**src/rtl/fuzz_resp_misr.sv**
```systemverilog
`default_nettype none
// ---------------------------------------------------------------------------
// fuzz_resp_misr : folds fuzz response vectors into a 32-bit MISR and checks
// signature/count against golden values.                         Rev 1.0
// ---------------------------------------------------------------------------
module fuzz_resp_misr #(
    parameter int          DATA_W = 330,
    parameter logic [31:0] POLY   = 32'h04C11DB7,
    parameter logic [31:0] SEED   = 32'hFFFFFFFF,
    parameter int          CNT_W  = 32
) (
    input  logic              clk,
    input  logic              rst,
    input  logic              start,
    input  logic              in_valid,
    input  logic [DATA_W-1:0] in_data,
    output logic              in_ready,
    input  logic              finish,
    input  logic [31:0]       exp_sig,
    input  logic [CNT_W-1:0]  exp_count,
    output logic [31:0]       sig,
    output logic [CNT_W-1:0]  sample_count,
    output logic              busy,
    output logic              done,
    output logic              pass,
    output logic              fail
);

    localparam int NUM_LANES = (DATA_W + 31) / 32;
    localparam int SH_W      = NUM_LANES * 32;
    localparam int LANE_W    = (NUM_LANES > 1) ? $clog2(NUM_LANES) : 1;
    localparam logic [LANE_W-1:0] LAST_LANE = LANE_W'(NUM_LANES - 1);

    typedef enum logic [2:0] {
        S_IDLE  = 3'd0,
        S_ACCUM = 3'd1,
        S_SHIFT = 3'd2,
        S_CMP   = 3'd3,
        S_DONE  = 3'd4
    } state_t;

    state_t             state_q, state_d;
    logic [31:0]        sig_q, sig_d;
    logic [CNT_W-1:0]   cnt_q, cnt_d;
    logic [LANE_W-1:0]  lane_q, lane_d;
    logic [SH_W-1:0]    shreg_q, shreg_d;
    logic               fpend_q, fpend_d;
    logic               pass_q, pass_d;
    logic               fail_q, fail_d;
    logic [31:0]        fold_w;
    logic               match_w;

    always_ff @(posedge clk) begin
        if (rst) begin
            state_q <= S_IDLE;
            sig_q   <= SEED;
            cnt_q   <= '0;
            lane_q  <= '0;
            shreg_q <= '0;
            fpend_q <= 1'b0;
            pass_q  <= 1'b0;
            fail_q  <= 1'b0;
        end else begin
            state_q <= state_d;
            sig_q   <= sig_d;
            cnt_q   <= cnt_d;
            lane_q  <= lane_d;
            shreg_q <= shreg_d;
            fpend_q <= fpend_d;
            pass_q  <= pass_d;
            fail_q  <= fail_d;
        end
    end

    // The low lane of the shift register is always the next lane to fold.
    assign fold_w  = {sig_q[30:0], 1'b0} ^ (sig_q[31] ? POLY : 32'h0) ^ shreg_q[31:0];
    assign match_w = (sig_q == exp_sig) && (cnt_q == exp_count);

    always_comb begin
        state_d = state_q;
        sig_d   = sig_q;
        cnt_d   = cnt_q;
        lane_d  = lane_q;
        shreg_d = shreg_q;
        fpend_d = fpend_q;
        pass_d  = pass_q;
        fail_d  = fail_q;

        if (start) begin
            state_d = S_ACCUM;
            sig_d   = SEED;
            cnt_d   = '0;
            lane_d  = '0;
            fpend_d = 1'b0;
            pass_d  = 1'b0;
            fail_d  = 1'b0;
        end else begin
            case (state_q)
                S_IDLE: begin
                    state_d = S_IDLE;
                end
                S_ACCUM: begin
                    if (in_valid) begin
                        shreg_d              = '0;
                        shreg_d[DATA_W-1:0]  = in_data;
                        lane_d               = '0;
                        state_d              = S_SHIFT;
                        if (finish) begin
                            fpend_d = 1'b1;
                        end
                    end else if (finish) begin
                        state_d = S_CMP;
                    end
                end
                S_SHIFT: begin
                    sig_d   = fold_w;
                    shreg_d = shreg_q >> 32;
                    if (lane_q == LAST_LANE) begin
                        lane_d  = '0;
                        cnt_d   = (&cnt_q) ? cnt_q : cnt_q + CNT_W'(1);
                        state_d = (fpend_q || finish) ? S_CMP : S_ACCUM;
                    end else begin
                        lane_d = lane_q + LANE_W'(1);
                        if (finish) begin
                            fpend_d = 1'b1;
                        end
                    end
                end
                S_CMP: begin
                    pass_d  = match_w;
                    fail_d  = !match_w;
                    fpend_d = 1'b0;
                    state_d = S_DONE;
                end
                S_DONE: begin
                    state_d = S_DONE;
                end
                default: begin
                    state_d = S_IDLE;
                end
            endcase
        end
    end

    assign in_ready     = (state_q == S_ACCUM);
    assign busy         = (state_q == S_ACCUM) || (state_q == S_SHIFT) || (state_q == S_CMP);
    assign done         = (state_q == S_DONE);
    assign pass         = done && pass_q;
    assign fail         = done && fail_q;
    assign sig          = sig_q;
    assign sample_count = cnt_q;

endmodule

`default_nettype wire
```
**config.mk**
```make
export PLATFORM = asap7
export DESIGN_NAME = fuzz_resp_misr
export DESIGN_NICKNAME = d
export VERILOG_FILES = /design/src/rtl/fuzz_resp_misr.sv
export SDC_FILE = /design/constraint.sdc
export NUM_CORES = 1
export LEC_CHECK = 0
export BUFFER_PORTS_ARGS = -buffer_cell BUFx2_ASAP7_75t_R
export CAP_MARGIN = 10
export CELL_PAD_IN_SITES_DETAIL_PLACEMENT = 2
export CELL_PAD_IN_SITES_GLOBAL_PLACEMENT = 2
export CORE_ASPECT_RATIO = 2
export CORE_MARGIN = 0.75
export CORE_UTILIZATION = 34
export CORNER = BC
export DETAILED_ROUTE_END_ITERATION = 6
export HOLD_SLACK_MARGIN = 6.0
export MAX_ROUTING_LAYER = M5
export PLACE_DENSITY_LB_ADDON = 0.1
export SYNTH_ARGS = -nofsm -noshare
export SYNTH_HDL_FRONTEND = slang
export SYNTH_SLANG_ARGS = --single-unit
```
**constraint.sdc**
```tcl
# times in ps, capacitances in fF
create_clock -name clk -period 230 [get_ports clk]
set_clock_uncertainty 20 [all_clocks]
set_input_delay 23 -clock clk [delete_from_list [all_inputs] [get_ports clk]]
set_output_delay 23 -clock clk [all_outputs]
set_load 1 [all_outputs]
```
# [Word level (Yosys, flattened, before mapping)]
# Cells that the tools add are included.
[word_totals] regBits=426 inputBits=399 output_inout_bits=69 wordCells=62
[op_classes] n_addsub=2 n_eq_ne=13 muxes=16 bitwise_logic=4 n_reduce_logical=18
[ops] cell="$pmux W352 S2" count=1
[ops] cell="$mux W352" count=1
[ops] cell="$eq A32 B32 Y1" count=2
[ops] cell="$add A32 B1 Y32 const B" count=1
[ops] cell="$reduce_and A32 Y1" count=1
[ops] cell="$xor A32 B27 Y32" count=1
[ops] cell="$xor A32 B32 Y32" count=1
[ops] cell="$mux W27" count=1
[ops] cell="$mux W3" count=3
[ops] cell="$pmux W3 S3" count=1
[ops] cell="$reduce_and A3 Y1" count=3
[ops] cell="$mux W4" count=2
[ops] cell="$pmux W4 S2" count=1
[ops] cell="$eq A3 B2 Y1 const B" count=2
[ops] cell="$ne A2 B2 Y1 const B" count=3
[ops] cell="$reduce_and A2 Y1" count=3
[ops] cell="$add A4 B1 Y4 const B" count=1
[ops] cell="$eq A4 B4 Y1 const B" count=1
[ops] cell="$mux W1" count=4
[ops] cell="$ne A4 B3 Y1 const B" count=1
[ops] cell="$reduce_or A2 Y1" count=2
[ops] cell="$eq A3 B1 Y1 const B" count=1
[ops] cell="$eq A3 B3 Y1 const B" count=1
[ops] cell="$logic_and A1 B1 Y1" count=3
[ops] cell="9 further kinds" count=12

# [Depth between registers and ports, before layout]
# Gate-level depths: netlist of run 1.
[depth] depth_word=5 ltp_mapped=9 mapped_depth_nobuf=6

# [Worst setup path after synthesis of run 1]
# OpenSTA, ideal clock, no wires.
[synth_path] path_type="reg-to-reg" from="register cnt_q[0], in the netlist sample_count[0]" to="register cnt_q[15], in the netlist sample_count[15]" setup_time_ps=15.0 t_arrival_ps=223.4 required_time_ps=195.0 path_slack_ps=-28.5 path_stages_with_launch=7 synth_period_minus_slack_ps=258.5 path_cell_list="DFFHQNx1 -> OR3x1 -> OR4x1 -> OR4x1 -> AOI211x1 -> XNOR2x2 -> AND2x2"
[synth_via] elab_chain_len=3
[synth_lines] element="from (decl)" line_no="44" text="logic [CNT_W-1:0] cnt_q, cnt_d;"
[synth_lines] element="from (signal assigned)" line_no="66" text="cnt_q <= cnt_d;"
[synth_lines] element="branches (longest 3 deep; another with $add A32 B1 Y32)"
# Parallel ways; which one is timed is not known.
# A chain may end at the register's enable or synchronous reset.

# [Worst setup path after layout of run 1]
[layout_path] from="register state_q[0]" to="register shreg_q[182]"
[layout_via] elab_chain_len=3
[layout_lines] element="from (decl)" line_no="42" text="state_t state_q, state_d;"
[layout_lines] element="from (signal assigned)" line_no="64" text="state_q <= state_d;"
[layout_lines] element="$eq A3 B1 Y1 / $eq A3 B2 Y1 (equally long branches)" line_no="98" text="case (state_q)"
[layout_lines] element="$ne A2 B2 Y1 (no source line) / $reduce_bool A2 Y1 (equally long branches)"
[layout_lines] element="$reduce_and A3 Y1 (no source line)"
[layout_lines] element="to (signal assigned)" line_no="68" text="shreg_q <= shreg_d;"
[layout_lines] element="to (decl)" line_no="46" text="logic [SH_W-1:0] shreg_q, shreg_d;"
# Parallel ways exist; a longest one is shown, timed or not.

==> results of run 1 <==
-- sequential cells by signal, indices dropped and copies added, names as in the netlist --
signal        flops
sample_count     32
sig              32
fpend_q           1
fail_q            1
state_q           3
shreg_q         330
lane_q            4
pass_q            1
-- final timing paths --
kind / start / to / slack [ps] / cells past startpoint
hold reg to reg: shreg_q[60] / shreg_q[60] / 20 / 1
setup reg to reg: state_q[0] / shreg_q[182] / -38 / 8
hold / removal: in_data[256] / shreg_q[256] / -12 / 6
setup / recovery: state_q[0] / shreg_q[182] / -38 / 8
-- layout make-up --
cell class              instances  area, µm²
clock buffers                  33       8.49
clock inverters                 3      0.277
fillers                      6094        417
inverters                      77       3.43
multi-input cells            1386        169
flip-flops and latches        404        118
well taps                     312       9.10
repair buffers               2025        165
-- routing by layer --
layer | global-route usage [%] | up-vias | part of all wire [%]
M7 | - | - | 0
M6 | - | 0 | 0
M5 | 2.62 | 0 | 3.2
M4 | 2.13 | 233 | 5.6
M3 | 29.3 | 1433 | 55
M2 | 27.1 | 16621 | 36
M1 | - | 11140 | -
-- Yosys cell counts, drive strengths merged --
| cell type | n |
|---|---|
| AND2 | 10 |
| AND3 | 51 |
| AND4 | 14 |
| AND5 | 10 |
| AO21 | 51 |
| AO211 | 1 |
| AO31 | 3 |
| AO32 | 1 |
| AOI21 | 4 |
| AOI211 | 303 |
| AOI221 | 1 |
| BUF | 204 |
| DFFHQN | 404 |
| INV | 77 |
| NAND2 | 367 |
| NOR2 | 50 |
| NOR3 | 3 |
| OA21 | 39 |
| OA211 | 311 |
| OAI21 | 3 |
| OR2 | 9 |
| OR3 | 22 |
| OR4 | 15 |
| OR5 | 2 |
| XNOR2 | 50 |
| XOR2 | 64 |
-- cells in the final DEF (no fill, tap or decap), types with 10 or more instances in the layout --
| master | count |
|---|---|
| BUFx2 | 1760 |
| INVx1 | 73 |
| XOR2x2 | 64 |
| AOI211x1 | 303 |
| OA211x2 | 311 |
| XNOR2x2 | 49 |
| BUFx6f | 58 |
| NOR2x1 | 49 |
| BUFx16f | 18 |
| BUFx12f | 53 |
| AND3x1 | 48 |
| DFFHQNx1 | 400 |
| AND2x2 | 10 |
| OA21x2 | 39 |
| NAND2x1 | 364 |
| OR4x1 | 15 |
| AO21x1 | 51 |
| AND4x1 | 14 |
| BUFx3 | 144 |
| OR3x1 | 17 |
| BUFx4f | 17 |
-- stage by stage --
step	setup slack [ps]	power [mW]	util, %	setup TNS [ps]	hold slack (ps)
3_5_place_dp	-23.4	3.85	40.0	-3278	19.4
6_report	-37.6	6.38	53.1	-6568	-11.6
4_1_cts	-17.8	6.08	47.0	-3651	-40.6
2_1_floorplan	-24.6	3.54	-	-847	8.60
3_3_place_gp	-19.5	3.85	40.0	-2596	19.3
5_1_grt	-40.9	6.51	53.1	-8379	-14.9
-- timing repair --
action,in CTS,in global routing
cloned,14,4
hold buffers,588,707
pin swaps,20,16
endpoints found under the setup margin,355,392
setup buffers,26,4
gates resized for setup,101,30
endpoints found under the hold margin,381,374
-- power by group through the flow --
stage                     Combinational [mW]  Clock [mW]  Sequential [mW]
after floorplan                        0.557           0             2.99
after global placement                 0.833           0             3.01
after detailed placement               0.837           0             3.01
after CTS                               1.12        2.04             2.93
after global routing                    1.49        2.08             2.93
final                                   1.45        2.01             2.93
-- logic make-up (layout without fill, tap and decap cells) --
kind of cell / count (synthesis) / after routing
AOI/OAI and AO/OA: 717 / 718
and+or+nand+nor: 553 / 554
buffers and inverters: 281 / 2138
xor gates and xnor gates: 114 / 114
DFF: 404 / 404
-- critical path, cell delays in order, from the launching register on --
cell and delay (ps):
DFFHQNx2 51, INVx2 11, OR3x4 39, BUFx12f 17, BUFx6f 21, BUFx12f 13
BUFx6f 17, OA211x2 27, AOI211x1 12
==> flow_summary.yaml, run 1 <==
status:
  status: "finished with violations"
  failed_checks: "hold timing, setup timing"
synthesis:
  yosysTopAreaCellShare_pct: 38.8
  syn_avg_cell_area_um2: 0.147
  synth_xor_area_share_pct: 6.02
  synth-seq-cells: 404
  ys_warn_count: 1
  synth-adder-area-share_pct: 0
  syn-cell-area_um2: 304
  synth_comb_area_leader: "compound AO/OA/AOI/OAI gates"
  synth-compound-area-share_pct: 32.9
  synthTopCellsByArea: "DFFHQNx1 39%, AOI211x1 17%, OA211x2 12%, NAND2x1 11%, BUFx2 4.8%"
  yosys.area_share.simple_pct: 16.3
  synthCells: 2069
  syn_nets: 2468
  yosysTopAreaCell: "DFFHQNx1"
  ys_seq_area_share_pct: 38.8
  yosysUniqueCellTypes: 30
pwr:
  p_int_mw: 4.71
  power.switching_mw: 1.68
  p_leak_nw: 313
  p_comb_share_pct: 22.6
  swShare_pct: 26.3
  seqPwrFrac_pct: 45.9
  ir_worst_vdd_mv: 9.36
  p_per_area_nw_per_um2: 13500
  clock_power_share_pct: 31.4
sta:
  post-route-period-util_pct: 116
  hold_ws_ps: -11.6
  tightest_slew_ps: 171
  slew_headroom_pct: 46.7
  finalCriticalPeriod_ps: 268
  rsz0062_at_grt: "true"
  finalHoldViolCount: 50
  max_clock_freq_ghz: 3.74
  setup_viol: 378
  fin_ws_ps: -37.6
  slew_viol_final: 0
place:
  hpwl_um: 7620
  place_area_um2: 356
  gp_congestion: 0.632
  port_buffers: 467
  dp_cells: 2862
global_route:
  grt_max_degree: 69
  grtUsageTotal_pct: 16.6
  grt.overflow.total: 0
  grt_first_pass_wirelength_um: 15700
  grt_pass1_vias: 25183
detailed_routing:
  m2_length_um: 4800
  drt_wl_total_um: 13200
  via_count: 29427
  route.m3.wl_um: 7250
  drt_iter0_drc: 546
  ant_nets: 0
  route.detailed.wl_per_inst_um: 3.12
  viasPerCell: 6.94
  drc_errors: 0
  dr.pass1.iters: 6
  wl_m4_um: 746
floorplan:
  fp-row-count: 156
  core_area_um2: 889
  die-height_um: 43.8
  pin_count: 468
  die-area_um2: 991
  start_util_pct: 34.2
  die_w_um: 22.6
finish:
  stdcell_area_um2: 472
  instances_no_fill: 4240
  area_delta_synth_final_pct: 55.5
  drive_gt1_share_pct: 65.4
  antennaDiodeCount: 0
  num-nets-final: 4314
critical_path:
  worstPathRequired_ps: 264
  critPathCaptureType: "flop"
  crit_path_max_fanout: 10
  crit_type: "flop to flop"
  critical_path_arrival_ps: 301
  setup.worst_path.start_class: "flop"
worst_hold_path:
  hold_path_class: "primary input to flop"
clock_network:
  clock_sinks: 404
  cts_tree: "done"
  clkSlewWorstSetupHoldPaths_ps: 20
  h-tree-depth: 1
  worstSkewPairLatency_ps: 72
  cts_buffer_depth: 3
  clockRootBuffer: "BUFx8"
  cts_made_buffers: 21
flow_run:
  maxCapViolCount: 0
No activity file was read; power rests on OpenSTA's default activity.
==> run 2, diff against run 1 <==
--- a/config.mk
+++ b/config.mk
@@ -5,18 +5,21 @@
 export SDC_FILE = /design/constraint.sdc
 export NUM_CORES = 1
 export LEC_CHECK = 0
+export ABC_AREA = 1
 export BUFFER_PORTS_ARGS = -buffer_cell BUFx2_ASAP7_75t_R
 export CAP_MARGIN = 10
 export CELL_PAD_IN_SITES_DETAIL_PLACEMENT = 2
 export CELL_PAD_IN_SITES_GLOBAL_PLACEMENT = 2
 export CORE_ASPECT_RATIO = 2
 export CORE_MARGIN = 0.75
-export CORE_UTILIZATION = 34
+export CORE_UTILIZATION = 33
 export CORNER = BC
+export CTS_CLUSTER_DIAMETER = 30
 export DETAILED_ROUTE_END_ITERATION = 6
 export HOLD_SLACK_MARGIN = 6.0
 export MAX_ROUTING_LAYER = M5
 export PLACE_DENSITY_LB_ADDON = 0.1
+export RECOVER_POWER = 100
 export SYNTH_ARGS = -nofsm -noshare
 export SYNTH_HDL_FRONTEND = slang
 export SYNTH_SLANG_ARGS = --single-unit
==> flow_summary.yaml, run 2 <==
synthesis:
  synthTopCellsByArea: "DFFHQNx1 37%, AOI21x1 12%, NAND2x1 11%, AO21x1 11%, OA21x2 10%"
  ys_seq_area_share_pct: 36.9
  synthCells: 2479
  syn_nets: 2878
  synth-seq-cells: 404
  async_flop_share_pct: 0
  yosysTopAreaCellShare_pct: 36.9
  yosysUniqueCellTypes: 28
  synth.most_common_cell: "NAND2x1"
  syn_avg_cell_area_um2: 0.129
  synth_top_flop_cell: "DFFHQNx1"
  yosysTopAreaCell: "DFFHQNx1"
  syn-cell-area_um2: 319
  ys_warn_count: 1
  synth_common_cells: "418 x NAND2x1, 405 x AO21x1, 404 x DFFHQNx1"
finish:
  largest_reg_flops: 330
  num-nets-final: 4715
  final_common_cell: "BUFx2"
  area_delta_synth_final_pct: 50.6
  drive_gt1_share_pct: 58.5
  largest-register: "shreg_q"
  mostFrequentLayoutCells: "1848 x BUFx2, 417 x NAND2x1, 405 x AO21x1"
  antennaDiodeCount: 0
critical_path:
  max_stage_delay_ps: 45
  worst_path_max_delay_cell: "DFFHQNx1"
  critical_path_arrival_ps: 285
  r2r_start: "state_q[2]"
  worstPathRequired_ps: 263
  crit_type: "flop to flop"
  critPathCaptureType: "flop"
  setup.worst_path.start_class: "flop"
  cp_cell_sequence: "INVx2, NOR2x1, NAND2x1, OA21x2, NOR2x2, INVx6, BUFx12f, BUFx10, AO21x1, AOI21x1"
  ff2ff_setup_slack_ps: -22
  cp-startpoint: "state_q[2]"
  crit_path_max_fanout: 45
sta:
  finalCriticalPeriod_ps: 252
  slew_headroom_pct: 61.3
  slew_viol_final: 0
  post-route-period-util_pct: 110
  rsz0062_at_grt: "true"
  finalHoldViolCount: 0
  setup_viol: 313
  hold_ws_ps: 6.57
  fin_ws_ps: -22.4
  tightest_slew_ps: 124
  max_clock_freq_ghz: 3.96
pwr:
  p_per_area_nw_per_um2: 15000
  ir_worst_vdd_mv: 11.3
  p_leak_nw: 307
detailed_routing:
  route.m3.wl_um: 7250
  wl_m4_um: 692
  drt_iter0_drc: 484
  drt_wl_total_um: 13400
  drc_errors: 0
  via_count: 30806
  m2_length_um: 5070
  dr.pass1.iters: 4
  route.detailed.wl_per_inst_um: 2.88
  ant_nets: 0
  viasPerCell: 6.62
clock_network:
  cts_tree: "done"
  clock_sinks: 404
  worstSkewPairLatency_ps: 71
  h-tree-depth: 1
  clockRootBuffer: "BUFx16f"
  clkSlewWorstSetupHoldPaths_ps: 23
  cts_buffer_depth: 3
  cts_made_buffers: 21
floorplan:
  start_util_pct: 33.3
  die-height_um: 45.5
  die-area_um2: 1070
  pin_count: 468
  fp-row-count: 162
  core_area_um2: 959
  die_w_um: 23.5
place:
  port_buffers: 467
  pre_cts_ws_ps: -17.2
  hpwl_um: 7380
  gp_congestion: 0.617
flow_run:
  maxCapViolCount: 0
global_route:
  grtUsageTotal_pct: 15.0
  grt_max_degree: 62
  grt_first_pass_wirelength_um: 15700
  grt_pass1_vias: 27253
  grt.overflow.total: 0
worst_hold_path:
  hold_path_class: "primary input to flop"
  worst_hold_startpoint: "in_data[329]"
status:
  failed_checks: "setup timing"
  status: "finished with violations"
==> run 2: power breakdown <==
group,switching [mW],leakage [nW],total (mW),internal (mW)
logic,0.782,231,1.80,1.02
clock network,1.03,11.5,2.42,1.39
registers,0.113,65.0,2.97,2.86
==> run 2: timing repair <==
action	4_1_cts	5_1_grt
gates cloned	0	8
endpoints found under the setup margin	274	375
setup buffers	3	10
resized for setup	27	46
endpoints found under the hold margin	367	334
hold buffers	658	695
pin swaps	0	29
==> run 2: layout make-up <==
cell class	instances	area, µm²
fill	6853	479
multi-input combinational	1781	181
timing repair buffer	2016	156
sequential	404	118
clock buffer	29	10.5
tap	324	9.45
inverter	91	4.17
clock inverter	9	1.11
timing repair inverter	1	0.146
==> run 2: path summary, 6_finish.rpt <==
path,endpoint,cells past startpoint
min reg2reg,fpend_q,1
max reg2reg,shreg_q[79],10
max,shreg_q[79],10
min,shreg_q[329],7
==> run 2: metal layers <==
metal  vias to the layer above  GRT usage, %  share of wire, %
M6                           0             -                 0
M1                       11979             -                 -
M2                       17209          25.1                38
M4                         202          2.02               5.2
M5                           0          1.93               2.8
M3                        1416          26.2                54
M7                           -             -                 0
==> run 2: kinds of logic (layout without fill, tap and decap cells) <==
logic type,count (synthesis),in the layout,synth area share [%]
flip-flops,404,404,36.9
XOR/XNOR,118,118,5.93
AO/OA/AOI/OAI,1072,1072,34.1
buffers and inverters,294,2146,6.36
AND/OR/NAND/NOR,591,591,16.7
==> run 2: worst max-delay path, delay by kind of cell (launching register included) <==
kind | cells | cell delay, ps
AOI/OAI and AO/OA | 3 | 60
buffers and inverters | 4 | 58
DFF | 1 | 45
and+or+nand+nor | 3 | 39
==> run 2: stage by stage <==
step / total power, mW / util, % / TNS, ps / instance area, µm² / cells
floorplan: 3.91 / - / 0 / 319 / 2479
global placement: 4.23 / 38.1 / -1669 / 365 / 3243
detailed placement: 4.24 / 38.1 / -2761 / 365 / 3243
CTS: 6.86 / 44.4 / -743 / 426 / 3942
global route: 7.34 / 50.1 / -5551 / 480 / 4655
finish: 7.19 / 50.1 / -2751 / 480 / 4655
==> run 3, diff against run 2 <==
--- a/config.mk
+++ b/config.mk
@@ -8,16 +8,15 @@
 export ABC_AREA = 1
 export BUFFER_PORTS_ARGS = -buffer_cell BUFx2_ASAP7_75t_R
 export CAP_MARGIN = 10
-export CELL_PAD_IN_SITES_DETAIL_PLACEMENT = 2
-export CELL_PAD_IN_SITES_GLOBAL_PLACEMENT = 2
-export CORE_ASPECT_RATIO = 2
+export CELL_PAD_IN_SITES_DETAIL_PLACEMENT = 1
+export CELL_PAD_IN_SITES_GLOBAL_PLACEMENT = 1
+export CORE_ASPECT_RATIO = 1.25
 export CORE_MARGIN = 0.75
-export CORE_UTILIZATION = 33
+export CORE_UTILIZATION = 40
 export CORNER = BC
 export CTS_CLUSTER_DIAMETER = 30
 export DETAILED_ROUTE_END_ITERATION = 6
 export HOLD_SLACK_MARGIN = 6.0
-export MAX_ROUTING_LAYER = M5
 export PLACE_DENSITY_LB_ADDON = 0.1
 export RECOVER_POWER = 100
 export SYNTH_ARGS = -nofsm -noshare
==> flow_summary.yaml, run 3 (synthesis gave the netlist of run 2 again) <==
finish:
  final_util_pct: 61.7
  final_common_cell: "BUFx2"
  largest-register: "shreg_q"
  area_delta_synth_final_pct: 52.7
  drive_gt1_share_pct: 59.3
  mostFrequentLayoutCells: "1939 x BUFx2, 417 x NAND2x1, 405 x AO21x1"
  antennaDiodeCount: 0
  num-nets-final: 4807
  largest_reg_flops: 330
pwr:
  p_leak_nw: 315
  power_mw: 7.12
  seqPwrFrac_pct: 41.7
  p_per_area_nw_per_um2: 14600
  ir_worst_vdd_mv: 7.46
  p_int_mw: 5.19
  power.switching_mw: 1.93
  clock_power_share_pct: 32.1
  p_comb_share_pct: 26.2
  swShare_pct: 27.1
floorplan:
  fp-row-count: 116
  die-height_um: 33.1
  die_w_um: 26.8
  start_util_pct: 40.4
  core_area_um2: 790
  pin_count: 468
  die-area_um2: 885
detailed_routing:
  via_count: 32562
  drt_wl_total_um: 12900
  drc_errors: 0
  drt_iter0_drc: 479
  dr.pass1.iters: 4
  ant_nets: 0
  viasPerCell: 6.91
  route.detailed.wl_per_inst_um: 2.73
sta:
  tightest_slew_ps: 142
  hold_ws_ps: -17.5
  post-route-period-util_pct: 106
  finalCriticalPeriod_ps: 243
  rsz0062_at_grt: "true"
  slew_viol_final: 0
  fin_ws_ps: -13.5
  setup_viol: 196
  slew_headroom_pct: 55.7
  max_clock_freq_ghz: 4.11
  finalHoldViolCount: 67
  fin_setup_tns_ps: -924
place:
  hpwl_um: 6710
  gp_congestion: 0.568
  port_buffers: 467
clock_network:
  clockRootBuffer: "BUFx8"
  cts_tree: "done"
  cts_buffer_depth: 3
  cts_made_buffers: 22
  clkSlewWorstSetupHoldPaths_ps: 15
  worstSkewPairLatency_ps: 74
  h-tree-depth: 1
  clock_sinks: 404
status:
  status: "finished with violations"
  failed_checks: "hold timing, setup timing"
critical_path:
  ff2ff_setup_slack_ps: -13
  r2r_start: "state_q[2]"
  crit_path_max_fanout: 19
  cp_cell_sequence: "INVx2, NOR2x1, NAND2x1, OA21x2, NOR2x2, INVx6, BUFx6f, BUFx6f, AO21x1, AND3x1"
  crit_top_cell: "BUFx6f"
  setup.worst_path.start_class: "flop"
  crit_type: "flop to flop"
  max_stage_delay_ps: 42
  worstPathRequired_ps: 270
  path_buf_inv: 4
  crit_family: "buffers and inverters"
  critical_path_arrival_ps: 283
  worst_path_max_delay_cell: "DFFHQNx1"
  cp-startpoint: "state_q[2]"
  critPathCaptureType: "flop"
worst_hold_path:
  worst_hold_startpoint: "in_data[327]"
  hold_path_class: "primary input to flop"
flow_run:
  maxCapViolCount: 0
global_route:
  grt_first_pass_wirelength_um: 14300
  grt_max_degree: 72
  grt.overflow.total: 0
  grtUsageTotal_pct: 12.6
  grt_pass1_vias: 26561
[run 3: power by group through the flow]
stage	Sequential, mW	Clock, mW	Combinational [mW]
final	2.97	2.28	1.87
after global routing	2.97	2.34	1.92
after CTS	2.96	2.27	1.47
after detailed placement	3.05	0	1.19
after global placement	3.05	0	1.18
after floorplan	3.03	0	0.886
[run 3: area by class of cell]
type	instances	area, µm²
inverters	91	4.13
fillers	6481	303
repair buffers	2108	165
well taps	291	8.49
flip-flops and latches	404	118
clock buffers	35	10.1
multi-input cells	1781	181
clock inverters	4	0.379
[run 3: what timing repair did]
action | 4_1_cts | 5_1_grt
endpoints found under the setup margin | 186 | 330
hold buffers | 654 | 787
endpoints found under the hold margin | 381 | 358
pin swaps | 1 | 97
setup buffers | 8 | 2
cloned | 3 | 7
gates resized for setup | 41 | 26
[run 3: worst register-to-register path: stages, from the launching register on]
cell and delay (ps):
DFFHQNx1 42, INVx2 14, NOR2x1 13, NAND2x1 12, OA21x2 21, NOR2x2 13
INVx6 12, BUFx6f 18, BUFx6f 20, AO21x1 23, AND3x1 21
[run 3: worst paths after layout]
path                                     end  depth (start not counted)
worst min-delay path            shreg_q[327]                          5
worst max-delay path            shreg_q[311]                         10
worst max register to register  shreg_q[311]                         10
worst min register to register       fpend_q                          1
[run 3: stage by stage]
stage | setup WS (ps) | std cells | instance area [µm²]
floorplan | 0.236 | 2479 | 319
detailed placement | -5.01 | 3214 | 365
CTS | -8.15 | 3918 | 428
finish | -13.5 | 4714 | 487
global route | -19.2 | 4714 | 487
global placement | -0.507 | 3214 | 365
[run 3: routing by layer]
layer | global-route usage (%) | vias to the layer above | routed length (µm)
M7 | 0 | - | 1
M3 | 27.6 | 2091 | 6920
M6 | 0 | 2 | 0
M5 | 2.44 | 6 | 651
M2 | 28.5 | 17841 | 4270
M4 | 2.24 | 459 | 1040
M1 | - | 12163 | -
